$ cat config.mk
export PLATFORM = asap7
export DESIGN_NAME = conv_window_collector
export DESIGN_NICKNAME = d
export VERILOG_FILES = /design/src/rtl/conv_window_collector.sv
export SDC_FILE = /design/constraint.sdc
export NUM_CORES = 1
export LEC_CHECK = 0
export BUFFER_PORTS_ARGS = -buffer_cell BUFx2_ASAP7_75t_R
export CAP_MARGIN = 20
export CELL_PAD_IN_SITES_DETAIL_PLACEMENT = 1
export CELL_PAD_IN_SITES_GLOBAL_PLACEMENT = 1
export CORE_MARGIN = 2.5
export CORE_UTILIZATION = 25
export CORNER = BC
export DETAILED_ROUTE_END_ITERATION = 8
export PLACE_DENSITY = 0.57
export SETUP_SLACK_MARGIN = 20.0
export SYNTH_ARGS = -nofsm -noshare
export SYNTH_HDL_FRONTEND = slang
export SYNTH_SLANG_ARGS = --single-unit
$ cat constraint.sdc
# times in ps, capacitances in fF
create_clock -name clk -period 425 [get_ports clk]
set_clock_uncertainty 15 [all_clocks]
set_input_delay 42.5 -clock clk [delete_from_list [all_inputs] [get_ports clk]]
set_output_delay 42.5 -clock clk [all_outputs]
set_load 1 [all_outputs]
$ cat src/rtl/conv_window_collector.sv
// Collects per-pixel convolution results, keeps only windows fully inside the image,
// and presents them through a small show-ahead FIFO tagged with output-map coordinates.
module conv_window_collector #(
    parameter int DATA_WIDTH = 16,
    parameter int F          = 3,
    parameter int IMG_WIDTH  = 8,
    parameter int IMG_HEIGHT = 8,
    parameter int COORD_W    = 8,
    parameter int FIFO_DEPTH = 4
) (
    input  logic                  clk,
    input  logic                  rst_n,
    input  logic                  iValid,
    input  logic [DATA_WIDTH-1:0] iData,
    output logic                  oValid,
    input  logic                  oReady,
    output logic [DATA_WIDTH-1:0] oData,
    output logic [COORD_W-1:0]    oRow,
    output logic [COORD_W-1:0]    oCol,
    output logic                  oFrameDone,
    output logic                  oOverflow,
    input  logic                  iClear
);

    localparam int PTR_W = $clog2(FIFO_DEPTH);
    localparam int CNT_W = PTR_W + 1;

    localparam logic [COORD_W-1:0] EDGE     = COORD_W'(F - 1);
    localparam logic [COORD_W-1:0] LAST_COL = COORD_W'(IMG_WIDTH - 1);
    localparam logic [COORD_W-1:0] LAST_ROW = COORD_W'(IMG_HEIGHT - 1);
    localparam logic [CNT_W-1:0]   FULL_CNT = CNT_W'(FIFO_DEPTH);

    typedef struct packed {
        logic [DATA_WIDTH-1:0] data;
        logic [COORD_W-1:0]    row;
        logic [COORD_W-1:0]    col;
    } entry_t;

    logic [COORD_W-1:0] col_q, col_d;
    logic [COORD_W-1:0] row_q, row_d;
    logic [PTR_W-1:0]   wr_ptr_q, wr_ptr_d;
    logic [PTR_W-1:0]   rd_ptr_q, rd_ptr_d;
    logic [CNT_W-1:0]   count_q, count_d;
    logic [CNT_W-1:0]   remaining;
    entry_t             head_q, head_d;
    entry_t             new_entry;
    entry_t             mem_q [FIFO_DEPTH];
    logic               valid_q, valid_d;
    logic               frame_done_q, frame_done_d;
    logic               overflow_q, overflow_d;

    logic in_bounds;
    logic push_req;
    logic full;
    logic pop;
    logic push;
    logic mem_we;
    logic at_last_col;
    logic at_last_row;

    always_comb begin
        in_bounds   = (row_q >= EDGE) && (col_q >= EDGE);
        push_req    = iValid && in_bounds;
        full        = (count_q == FULL_CNT);
        pop         = valid_q && oReady;
        // A full FIFO still accepts a push when the head leaves in the same cycle.
        push        = push_req && (!full || pop);
        mem_we      = push && !iClear;
        at_last_col = (col_q == LAST_COL);
        at_last_row = (row_q == LAST_ROW);

        new_entry.data = iData;
        new_entry.row  = row_q - EDGE;
        new_entry.col  = col_q - EDGE;

        col_d = col_q;
        row_d = row_q;
        if (iValid) begin
            if (at_last_col) begin
                col_d = '0;
                row_d = at_last_row ? '0 : row_q + COORD_W'(1);
            end else begin
                col_d = col_q + COORD_W'(1);
            end
        end

        wr_ptr_d = push ? wr_ptr_q + PTR_W'(1) : wr_ptr_q;
        rd_ptr_d = pop  ? rd_ptr_q + PTR_W'(1) : rd_ptr_q;

        count_d = count_q;
        if (push && !pop) begin
            count_d = count_q + CNT_W'(1);
        end else if (pop && !push) begin
            count_d = count_q - CNT_W'(1);
        end
        remaining = pop ? count_q - CNT_W'(1) : count_q;

        // The head register is refilled from storage, or straight from the input
        // when the FIFO is about to become (or stay) otherwise empty.
        head_d = head_q;
        if (count_d != '0) begin
            head_d = (remaining == '0) ? new_entry : mem_q[rd_ptr_d];
        end

        valid_d      = (count_d != '0);
        overflow_d   = overflow_q || (push_req && full && !pop);
        frame_done_d = iValid && at_last_col && at_last_row;

        if (iClear) begin
            col_d        = '0;
            row_d        = '0;
            wr_ptr_d     = '0;
            rd_ptr_d     = '0;
            count_d      = '0;
            head_d       = head_q;
            valid_d      = 1'b0;
            overflow_d   = 1'b0;
            frame_done_d = 1'b0;
        end
    end

    // NOTE: state uses non-blocking assignments so every register samples pre-edge values.
    always_ff @(posedge clk or negedge rst_n) begin
        if (!rst_n) begin
            col_q        <= '0;
            row_q        <= '0;
            wr_ptr_q     <= '0;
            rd_ptr_q     <= '0;
            count_q      <= '0;
            head_q       <= '0;
            valid_q      <= 1'b0;
            frame_done_q <= 1'b0;
            overflow_q   <= 1'b0;
        end else begin
            col_q        <= col_d;
            row_q        <= row_d;
            wr_ptr_q     <= wr_ptr_d;
            rd_ptr_q     <= rd_ptr_d;
            count_q      <= count_d;
            head_q       <= head_d;
            valid_q      <= valid_d;
            frame_done_q <= frame_done_d;
            overflow_q   <= overflow_d;
        end
    end

    // NOTE: storage is not reset; count_q and head_q alone decide what is visible.
    always_ff @(posedge clk) begin
        if (mem_we) begin
            mem_q[wr_ptr_q] <= new_entry;
        end
    end

    assign oValid     = valid_q;
    assign oData      = head_q.data;
    assign oRow       = head_q.row;
    assign oCol       = head_q.col;
    assign oFrameDone = frame_done_q;
    assign oOverflow  = overflow_q;

endmodule

==> results.py, run 1 <==
metrics = {
    "outcome": {
        "status": "complete, no violations",
    },
    "critical_path": {
        "cp.required_ps": 463,
        "critPathKind": "reg -> reg",
        "critPathTopFamily": "simple AND/OR/NAND/NOR gates",
        "crit_path_end_kind": "flip-flop",
        "worstPathArrival_ps": 372,
        "crit_slowest_cell": "DFFASRHQNx1",
        "max_stage_delay_ps": 67,
        "cp.buffers_inverters": 0,
        "critPathLaunchType": "flip-flop",
        "path_max_fanout": 33,
        "crit_chain": "AND3x2 > AO221x2 > AND4x2 > OAI21x1 > AND5x1 > AO21x2",
    },
    "clock_network": {
        "clockBufferDepth": 2,
        "cts_sinks": 186,
        "clk_latency_ps": 60,
        "cts_inserted_buffers": 17,
        "postCtsResizedCells": 0,
        "cts_root_buf": "BUFx8",
        "cts_setup_buffers": 0,
        "clk_pin_slew_ps": 11,
        "cts_tree": "done",
        "ctsHoldBuffers": 39,
        "htreeDepth": 4,
    },
    "sta": {
        "fmax_mhz": 3000,
        "finalSetupTns_ps": 0,
        "setup_ws_ps": 91.3,
        "relSlewSlack_pct": 42.0,
        "slew_violations": 0,
        "period_minus_slack_ps": 334,
        "finalSetupViolations": 0,
        "timing.final.crit_share_pct": 78.5,
        "hold_viol": 0,
        "tightest_slew_ps": 185,
        "grt_setup_unrepaired": "no",
    },
    "worst_hold_path": {
        "worstHoldPathType": "in -> async",
    },
    "power_and_ir_drop": {
        "peakVddDrop_mv": 4.03,
        "power_density_mw_per_mm2": 16000,
        "p_leak_uw": 0.0875,
    },
    "synthesis": {
        "synth_ff_type": "DFFHQNx1",
        "ys_types": 40,
        "syn-cell-area_um2": 140,
        "ys_ff_latch": 186,
        "avgSynthCellArea_um2": 0.143,
        "yosysSeqAreaShare_pct": 42.4,
        "async_flop_share_pct": 31.2,
        "syn_inst": 978,
        "synth.yosys.warnings": 1,
    },
    "die": {
        "fp.coreArea_um2": 548,
        "die_x_um": 28.6,
        "row_count": 86,
        "die-height_um": 28.6,
        "start_util_pct": 25.5,
        "die_area_um2": 821,
        "ios": 56,
    },
    "detailed_routing": {
        "finalWirelength_mm": 3.40,
        "ant_nets": 0,
        "vias": 9356,
        "drt_pass1_iterations": 4,
        "drc": 0,
        "routed_via_density": 7.38,
        "wl_per_cell_um": 2.68,
        "drtIter0Drc": 174,
    },
    "finish": {
        "instances_no_fill": 1267,
        "final_common_cell": "DFFHQNx1",
        "area_growth_pct": 12.5,
        "layout.nets": 1103,
        "antenna_cells": 0,
        "drive_above_1_share_pct": 31.4,
        "fin_util_pct": 28.7,
        "most-common-layout-cells": "128 x DFFHQNx1, 97 x AO21x1, 94 x BUFx2",
        "nFillCells": 2770,
    },
    "grt": {
        "grt_max_degree": 66,
        "grt_pass1_vias": 8821,
        "grt_first_pass_wirelength_mm": 5.17,
        "grt_remaining_overflow": 0,
        "grt_usage_pct": 4.96,
    },
    "place": {
        "io_buffers": 55,
        "pre_cts_ws_ps": 83.8,
        "routabilityCongestion": 0.519,
        "hpwlAfterDp_mm": 2.15,
        "dpl.cell_count": 1196,
    },
    "flow_run": {
        "max-cap-violations": 0,
    },
}
logic make-up (layout without fill, tap and decap cells):
| group | Yosys count | in the layout | synth area share [%] |
|---|---|---|---|
| buf+inv | 147 | 207 | 6.87 |
| simple gates | 338 | 338 | 22.4 |
| compound gates | 289 | 289 | 26.4 |
| xor+xnor | 17 | 17 | 1.95 |
| other cells | 1 | 58 | 0.0313 |
| flops | 186 | 186 | 42.4 |
registers in the layout (all words and copies together) (netlist names):
register / cells
oFrameDone: 1
oRow: 8
oValid: 1
wr_ptr_q: 2
rd_ptr_q: 2
col_q: 8
count_q: 3
oCol: 8
row_q: 8
oData: 16
oOverflow: 1
mem_q: 128
synthesized netlist by cell type, types with 3 or more instances:
master | number | share of area, %
AND3x1 | 75 | 4.7
XNOR2x2 | 12 | 1.4
AND2x2 | 11 | 0.69
XOR2x2 | 5 | 0.57
DFFHQNx1 | 128 | 27
OR3x1 | 11 | 0.69
AOI21x1 | 5 | 0.42
NOR2x1 | 87 | 5.4
BUFx4f | 4 | 0.33
OAI21x1 | 7 | 0.58
OA31x2 | 33 | 5.2
AND4x1 | 10 | 0.73
OR2x2 | 34 | 2.1
AND5x1 | 33 | 2.8
INVx1 | 56 | 1.8
BUFx2 | 74 | 3.9
BUFx6f | 4 | 0.42
AO21x2 | 29 | 2.1
OA211x2 | 5 | 0.42
AO21x1 | 97 | 6.1
OA21x2 | 49 | 3.6
AOI211x1 | 61 | 7.6
BUFx3 | 6 | 0.38
OR4x1 | 8 | 0.58
DFFASRHQNx1 | 58 | 16
AND4x2 | 3 | 0.25
NAND2x1 | 58 | 3.6
area by class of cell:
type	count	area (um2)	area share, %
repair buffers	116	9.30	5.92
well taps	172	5.02	3.19
tie cells	58	2.54	1.61
clock inverters	10	1.40	0.890
flip-flops and latches	186	59.3	37.7
multi-input cells	644	70.9	45.1
inverters	59	2.64	1.68
clock buffers	22	6.11	3.88
path summary, 6_finish.rpt:
| path | from | depth (start not counted) | slack [ps] | endpoint |
|---|---|---|---|---|
| worst min register to register | mem_q[3][20] | 2 | 30 | mem_q[3][20] |
| max in group asynchronous | rst_n | 5 | 326 | oData[4] |
| worst max-delay path | col_q[1] | 6 | 91 | oData[3] |
| worst min-delay path | rst_n | 4 | 6 | row_q[6] |
| worst max register to register | col_q[1] | 6 | 91 | oData[3] |
| min in group clk | iClear | 3 | 6 | row_q[3] |
worst min-delay path, delay by kind of cell:
kind	cells	cell delay, ps
buffers and inverters	4	57
per-stage QoR:
stage	power [uW]	cell area [um2]	hold WS, ps
3_3_place_gp	1810	147	29.2
6_report	2520	157	5.69
2_1_floorplan	1630	142	10.6
4_1_cts	2550	157	4.78
3_5_place_dp	1820	147	29.2
5_1_grt	2610	157	6.49
layer usage:
metal / global-route usage [%] / wire, um
M2: 12.1 / 1570
M3: 9.48 / 1580
M4: 1.51 / 184
M5: 0.980 / 62
M6: 0 / 0
M7: 0 / 0
power breakdown:
group          switching (uW)  internal [uW]  total, uW
sequential               52.5            779        832
clock                     301            424        725
combinational             497            463        961
(Power assumes the default switching activity.)
==> inputs of run 2 (changes only) <==
--- a/config.mk
+++ b/config.mk
@@ -13,7 +13,7 @@
 export CORE_UTILIZATION = 25
 export CORNER = BC
 export DETAILED_ROUTE_END_ITERATION = 8
-export PLACE_DENSITY = 0.57
+export PLACE_DENSITY = 0.58
 export SETUP_SLACK_MARGIN = 20.0
 export SYNTH_ARGS = -nofsm -noshare
 export SYNTH_HDL_FRONTEND = slang
==> constraint.sdc (replaced) <==
# times in ps, capacitances in fF
create_clock -name clk -period 280 [get_ports clk]
set_clock_uncertainty 15 [all_clocks]
set_input_delay 28 -clock clk [delete_from_list [all_inputs] [get_ports clk]]
set_output_delay 28 -clock clk [all_outputs]
set_load 1 [all_outputs]
==> results.py, run 2 (same netlist as run 1, synthesis figures left out) <==
metrics = {
    "critical_path": {
        "r2r_end": "oData[5]",
        "worstPathArrival_ps": 306,
        "critical_path_depth": 9,
        "critPathLaunchType": "flip-flop",
        "crit_chain": "AND4x2 > BUFx6f > AO21x1 > AO221x1 > AND4x1 > INVx2 > OR4x2 > BUFx4f > AO21x2",
        "timing.rr.start": "row_q[4]",
        "crit_path_end_kind": "flip-flop",
        "crit_start": "row_q[4]",
        "critPathKind": "reg -> reg",
        "cp.required_ps": 319,
        "path_max_fanout": 12,
        "crit_slowest_cell": "DFFASRHQNx1",
        "max_stage_delay_ps": 43,
        "critPathTopFamily": "simple AND/OR/NAND/NOR gates",
        "reg2reg_slack_ps": 12,
        "cp.buffers_inverters": 3,
        "reg2regPathDepth": 9,
    },
    "finish": {
        "largest_register_ffs": 128,
        "stdcell_area_um2": 166,
        "layout.nets": 1193,
        "area_growth_pct": 19.0,
        "fin_util_pct": 30.4,
        "most-common-layout-cells": "131 x BUFx2, 128 x DFFHQNx1, 97 x AO21x1",
        "nFillCells": 2829,
        "final_common_cell": "BUFx2",
        "antenna_cells": 0,
        "regMostFlops": "mem_q",
        "drive_above_1_share_pct": 36.7,
        "instances_no_fill": 1357,
    },
    "clock_network": {
        "cts_sinks": 186,
        "htreeDepth": 4,
        "cts_root_buf": "BUFx8",
        "cts_tree": "done",
        "clockBufferDepth": 2,
        "clk_pin_slew_ps": 12,
        "clk_latency_ps": 64,
        "cts_inserted_buffers": 17,
    },
    "grt": {
        "grt_max_degree": 31,
        "grt_usage_pct": 5.14,
        "grt_remaining_overflow": 0,
        "grt_first_pass_wirelength_mm": 5.34,
        "grt_pass1_vias": 9295,
    },
    "detailed_routing": {
        "routed_via_density": 7.24,
        "wl_m2_mm": 1.60,
        "drc": 0,
        "m4_length_um": 213,
        "m3_length_mm": 1.68,
        "ant_nets": 0,
        "drtIter0Drc": 154,
        "wl_per_cell_um": 2.63,
        "finalWirelength_mm": 3.56,
        "drt_pass1_iterations": 4,
        "vias": 9831,
    },
    "worst_hold_path": {
        "worstHoldPathType": "in -> reg",
        "min_to": "mem_q[1][31]",
        "holdPathStages": 5,
        "hold_path.startpoint": "iData[15]",
    },
    "place": {
        "dpl.cell_count": 1242,
        "io_buffers": 55,
        "placed_area_um2": 151,
        "hpwlAfterDp_mm": 2.32,
        "routabilityCongestion": 0.526,
    },
    "sta": {
        "relSlewSlack_pct": 74.5,
        "finalSetupViolations": 0,
        "slew_violations": 0,
        "grt_setup_unrepaired": "yes",
        "finalSetupTns_ps": 0,
        "timing.final.crit_share_pct": 95.6,
        "tightest_slew_ps": 81.7,
        "hold_viol": 0,
        "fmax_mhz": 3730,
        "period_minus_slack_ps": 268,
    },
    "die": {
        "ios": 56,
        "die_x_um": 28.6,
        "start_util_pct": 25.5,
        "row_count": 86,
        "fp.coreArea_um2": 548,
        "die-height_um": 28.6,
        "die_area_um2": 821,
    },
    "power_and_ir_drop": {
        "finalPower_uw": 3980,
        "p_leak_uw": 0.0990,
        "power_density_mw_per_mm2": 23900,
        "peakVddDrop_mv": 7.68,
    },
    "outcome": {
        "status": "complete, no violations",
    },
    "flow_run": {
        "max-cap-violations": 0,
    },
}
## run 2: worst register-to-register path: stages (launching register included)
cell,delay (ps)
DFFASRHQNx1,43
AND4x2,33
BUFx6f,16
AO21x1,13
AO221x1,15
AND4x1,29
INVx2,8
OR4x2,38
BUFx4f,21
AO21x2,29
## run 2: worst max-delay path by stage
stage | slack, ps | endpoint
floorplan | 17 | oCol[0]
global placement | 19 | mem_q[3][5]
detailed placement | 15 | mem_q[3][8]
CTS | 16 | oCol[2]
global route | 9 | oRow[5]
finish | 12 | oData[5]
## run 2: cell type report
type	count	area [um2]	area share (%)
multi-input cells	645	71.2	42.8
flip-flops and latches	186	59.3	35.7
repair buffers	205	17.3	10.4
clock buffers	25	6.95	4.18
well taps	172	5.02	3.02
inverters	59	2.64	1.59
tie cells	58	2.54	1.53
clock inverters	7	1.33	0.798
## run 2: per-layer routing
metal	track usage, %	share of wire (%)
M7	0	0
M6	0	0
M2	12.4	45
M3	9.92	47
M4	1.57	6.0
M5	1.04	1.9
## run 2: power breakdown
group	leakage (uW)	total (uW)	switching [uW]	internal [uW]
sequential	0.0234	1250	70.3	1180
combinational	0.0681	1540	786	756
clock	0.00751	1190	460	725
## run 2: repair_timing
item,in CTS,in global routing
setup buffers,3,4
hold buffers,73,0
endpoints found under the hold margin,105,0
pin swaps,1,17
cloned,0,3
gates resized for setup,0,9
setup endpoints to repair,36,60
## run 2: metrics by stage
| stage | hold slack (ps) | setup WS, ps |
|---|---|---|
| detailed placement | 28.8 | 15.4 |
| global placement | 29.2 | 18.6 |
| finish | 4.21 | 12.3 |
| global route | 2.13 | 9.49 |
| CTS | 2.75 | 16.2 |
| floorplan | -3.90 | 16.9 |
==> inputs of run 3 (changes only) <==
--- a/config.mk
+++ b/config.mk
@@ -10,10 +10,10 @@
 export CELL_PAD_IN_SITES_DETAIL_PLACEMENT = 1
 export CELL_PAD_IN_SITES_GLOBAL_PLACEMENT = 1
 export CORE_MARGIN = 2.5
-export CORE_UTILIZATION = 25
+export CORE_UTILIZATION = 36
 export CORNER = BC
 export DETAILED_ROUTE_END_ITERATION = 8
-export PLACE_DENSITY = 0.58
+export PLACE_DENSITY_LB_ADDON = 0.1
 export SETUP_SLACK_MARGIN = 20.0
 export SYNTH_ARGS = -nofsm -noshare
 export SYNTH_HDL_FRONTEND = slang
==> results.py, run 3 (same netlist as run 1, synthesis figures left out) <==
metrics = {
    "critical_path": {
        "crit_slowest_cell": "DFFASRHQNx1",
        "reg2reg_slack_ps": 18,
        "r2r_end": "oData[2]",
        "timing.rr.start": "row_q[6]",
        "critPathKind": "reg -> reg",
        "crit_path_end_kind": "flip-flop",
        "crit_top_cell": "AND4x2",
        "crit_chain": "AND4x2 > AO221x2 > AND4x2 > NOR3x1 > OR4x2 > BUFx6f > AO21x2",
        "reg2regPathDepth": 7,
        "max_stage_delay_ps": 44,
        "critPathLaunchType": "flip-flop",
        "path_max_fanout": 10,
        "cp.buffers_inverters": 1,
        "worstPathArrival_ps": 307,
        "critPathTopFamily": "simple AND/OR/NAND/NOR gates",
        "cp.required_ps": 325,
    },
    "finish": {
        "stdcell_area_um2": 164,
        "layout.nets": 1201,
        "largest_register_ffs": 128,
        "regMostFlops": "mem_q",
        "final-seq-area_um2": 59.3,
        "drive_above_1_share_pct": 37.8,
        "multiInputGateArea_um2": 71.4,
        "final_common_cell": "BUFx2",
        "nFillCells": 2332,
        "area_growth_pct": 17.3,
        "most-common-layout-cells": "147 x BUFx2, 128 x DFFHQNx1, 97 x AO21x1",
        "antenna_cells": 0,
    },
    "grt": {
        "grt_max_degree": 43,
        "top_usage_layer": "M2",
        "grtUsagem3_pct": 13.8,
        "grtUsagem2_pct": 15.5,
        "grt_first_pass_wirelength_mm": 5.24,
        "grt_usage_pct": 6.74,
        "m4_usage_pct": 1.81,
        "grt_pass1_vias": 9309,
        "grt_remaining_overflow": 0,
    },
    "place": {
        "io_buffers": 55,
        "pre_cts_ws_ps": 13.6,
        "hpwlAfterDp_mm": 2.14,
        "placed_area_um2": 149,
        "routabilityCongestion": 0.546,
    },
    "power_and_ir_drop": {
        "p_leak_uw": 0.0990,
        "peakVddDrop_mv": 5.89,
        "power_density_mw_per_mm2": 22100,
    },
    "worst_hold_path": {
        "holdPathStages": 5,
        "worstHoldPathType": "in -> reg",
        "hold_path.startpoint": "iData[0]",
        "min_to": "mem_q[0][16]",
    },
    "sta": {
        "setup_ws_ps": 18.0,
        "tightest_slew_ps": 89.8,
        "hold_viol": 0,
        "period_minus_slack_ps": 262,
        "worst_hold_slack_ps": 3.87,
        "timing.final.crit_share_pct": 93.6,
        "finalSetupTns_ps": 0,
        "finalSetupViolations": 0,
        "grt_setup_unrepaired": "yes",
        "relSlewSlack_pct": 71.9,
        "slew_violations": 0,
        "fmax_mhz": 3820,
    },
    "clock_network": {
        "clk_pin_slew_ps": 13,
        "htreeDepth": 4,
        "clockBufferDepth": 2,
        "cts_sinks": 186,
        "cts_tree": "done",
        "clk_latency_ps": 65,
        "cts_inserted_buffers": 17,
        "cts_root_buf": "BUFx4",
    },
    "detailed_routing": {
        "wl_m2_mm": 1.52,
        "finalWirelength_mm": 3.48,
        "drt_pass1_iterations": 4,
        "wl_per_cell_um": 2.61,
        "ant_nets": 0,
        "m4_length_um": 178,
        "drtIter0Drc": 207,
        "vias": 9889,
        "m3_length_mm": 1.72,
        "drc": 0,
        "routed_via_density": 7.40,
    },
    "die": {
        "die_area_um2": 610,
        "start_util_pct": 36.6,
        "die-height_um": 24.7,
        "die_x_um": 24.7,
        "row_count": 72,
        "fp.coreArea_um2": 382,
        "ios": 56,
    },
    "flow_run": {
        "max-cap-violations": 0,
    },
    "outcome": {
        "status": "complete, no violations",
    },
}
[run 3: cell count changes in the layout (fill, tap and decap cells not counted), sizes merged]
cell | previous run | this run
CKINVDC | 3 | 0
BUF | 230 | 242
OR4 | 10 | 9
[run 3: tightest hold or removal path, cell delays in order]
cell	delay, ps
BUFx2	10
BUFx2	12
BUFx2	13
BUFx2	16
AO21x1	16
[run 3: repair_timing]
action	in CTS	in global routing
pin swaps	2	10
setup endpoints to repair	41	72
gates cloned	1	5
hold endpoints to repair	147	0
resized for setup	11	29
setup buffers	2	5
hold buffers	89	0
[run 3: stage by stage]
step | util (%) | total power [uW] | cells
after floorplan | - | 2470 | 1035
after global placement | 39.1 | 2760 | 1203
after detailed placement | 39.1 | 2760 | 1203
after CTS | 42.3 | 3650 | 1327
after global routing | 42.9 | 3750 | 1337
final | 42.9 | 3620 | 1337
[run 3: report_power, final]
part | leakage (uW) | internal [uW] | switching, uW
clock network | 0.00458 | 459 | 379
registers | 0.0234 | 1180 | 71.7
logic | 0.0710 | 750 | 779
[run 3: metal layers]
metal  vias up  share of wire, %
M1        3775                 -
M2        5762                44
M3         305                49
M4          47               5.1
M5           0               1.8
M6           0                 0
M7           -                 0
[run 3: how the worst max path moves through the flow]
stage | start | cells after the start | endpoint | slack, ps
floorplan | row_q[6] | 7 | oCol[0] | 17
global placement | row_q[6] | 7 | oData[0] | 16
detailed placement | row_q[6] | 7 | oData[2] | 14
CTS | row_q[6] | 7 | oData[2] | 18
global route | row_q[7] | 7 | oData[2] | 12
finish | row_q[6] | 7 | oData[2] | 18
[run 3: layout make-up]
type	instances	share of cell area (%)
clock buffers	28	2.89
clock inverters	4	0.222
inverters	59	1.61
multi-input cells	644	43.5
flip-flops and latches	186	36.2
well taps	144	2.56
tie cells	58	1.55
repair buffers	214	11.5
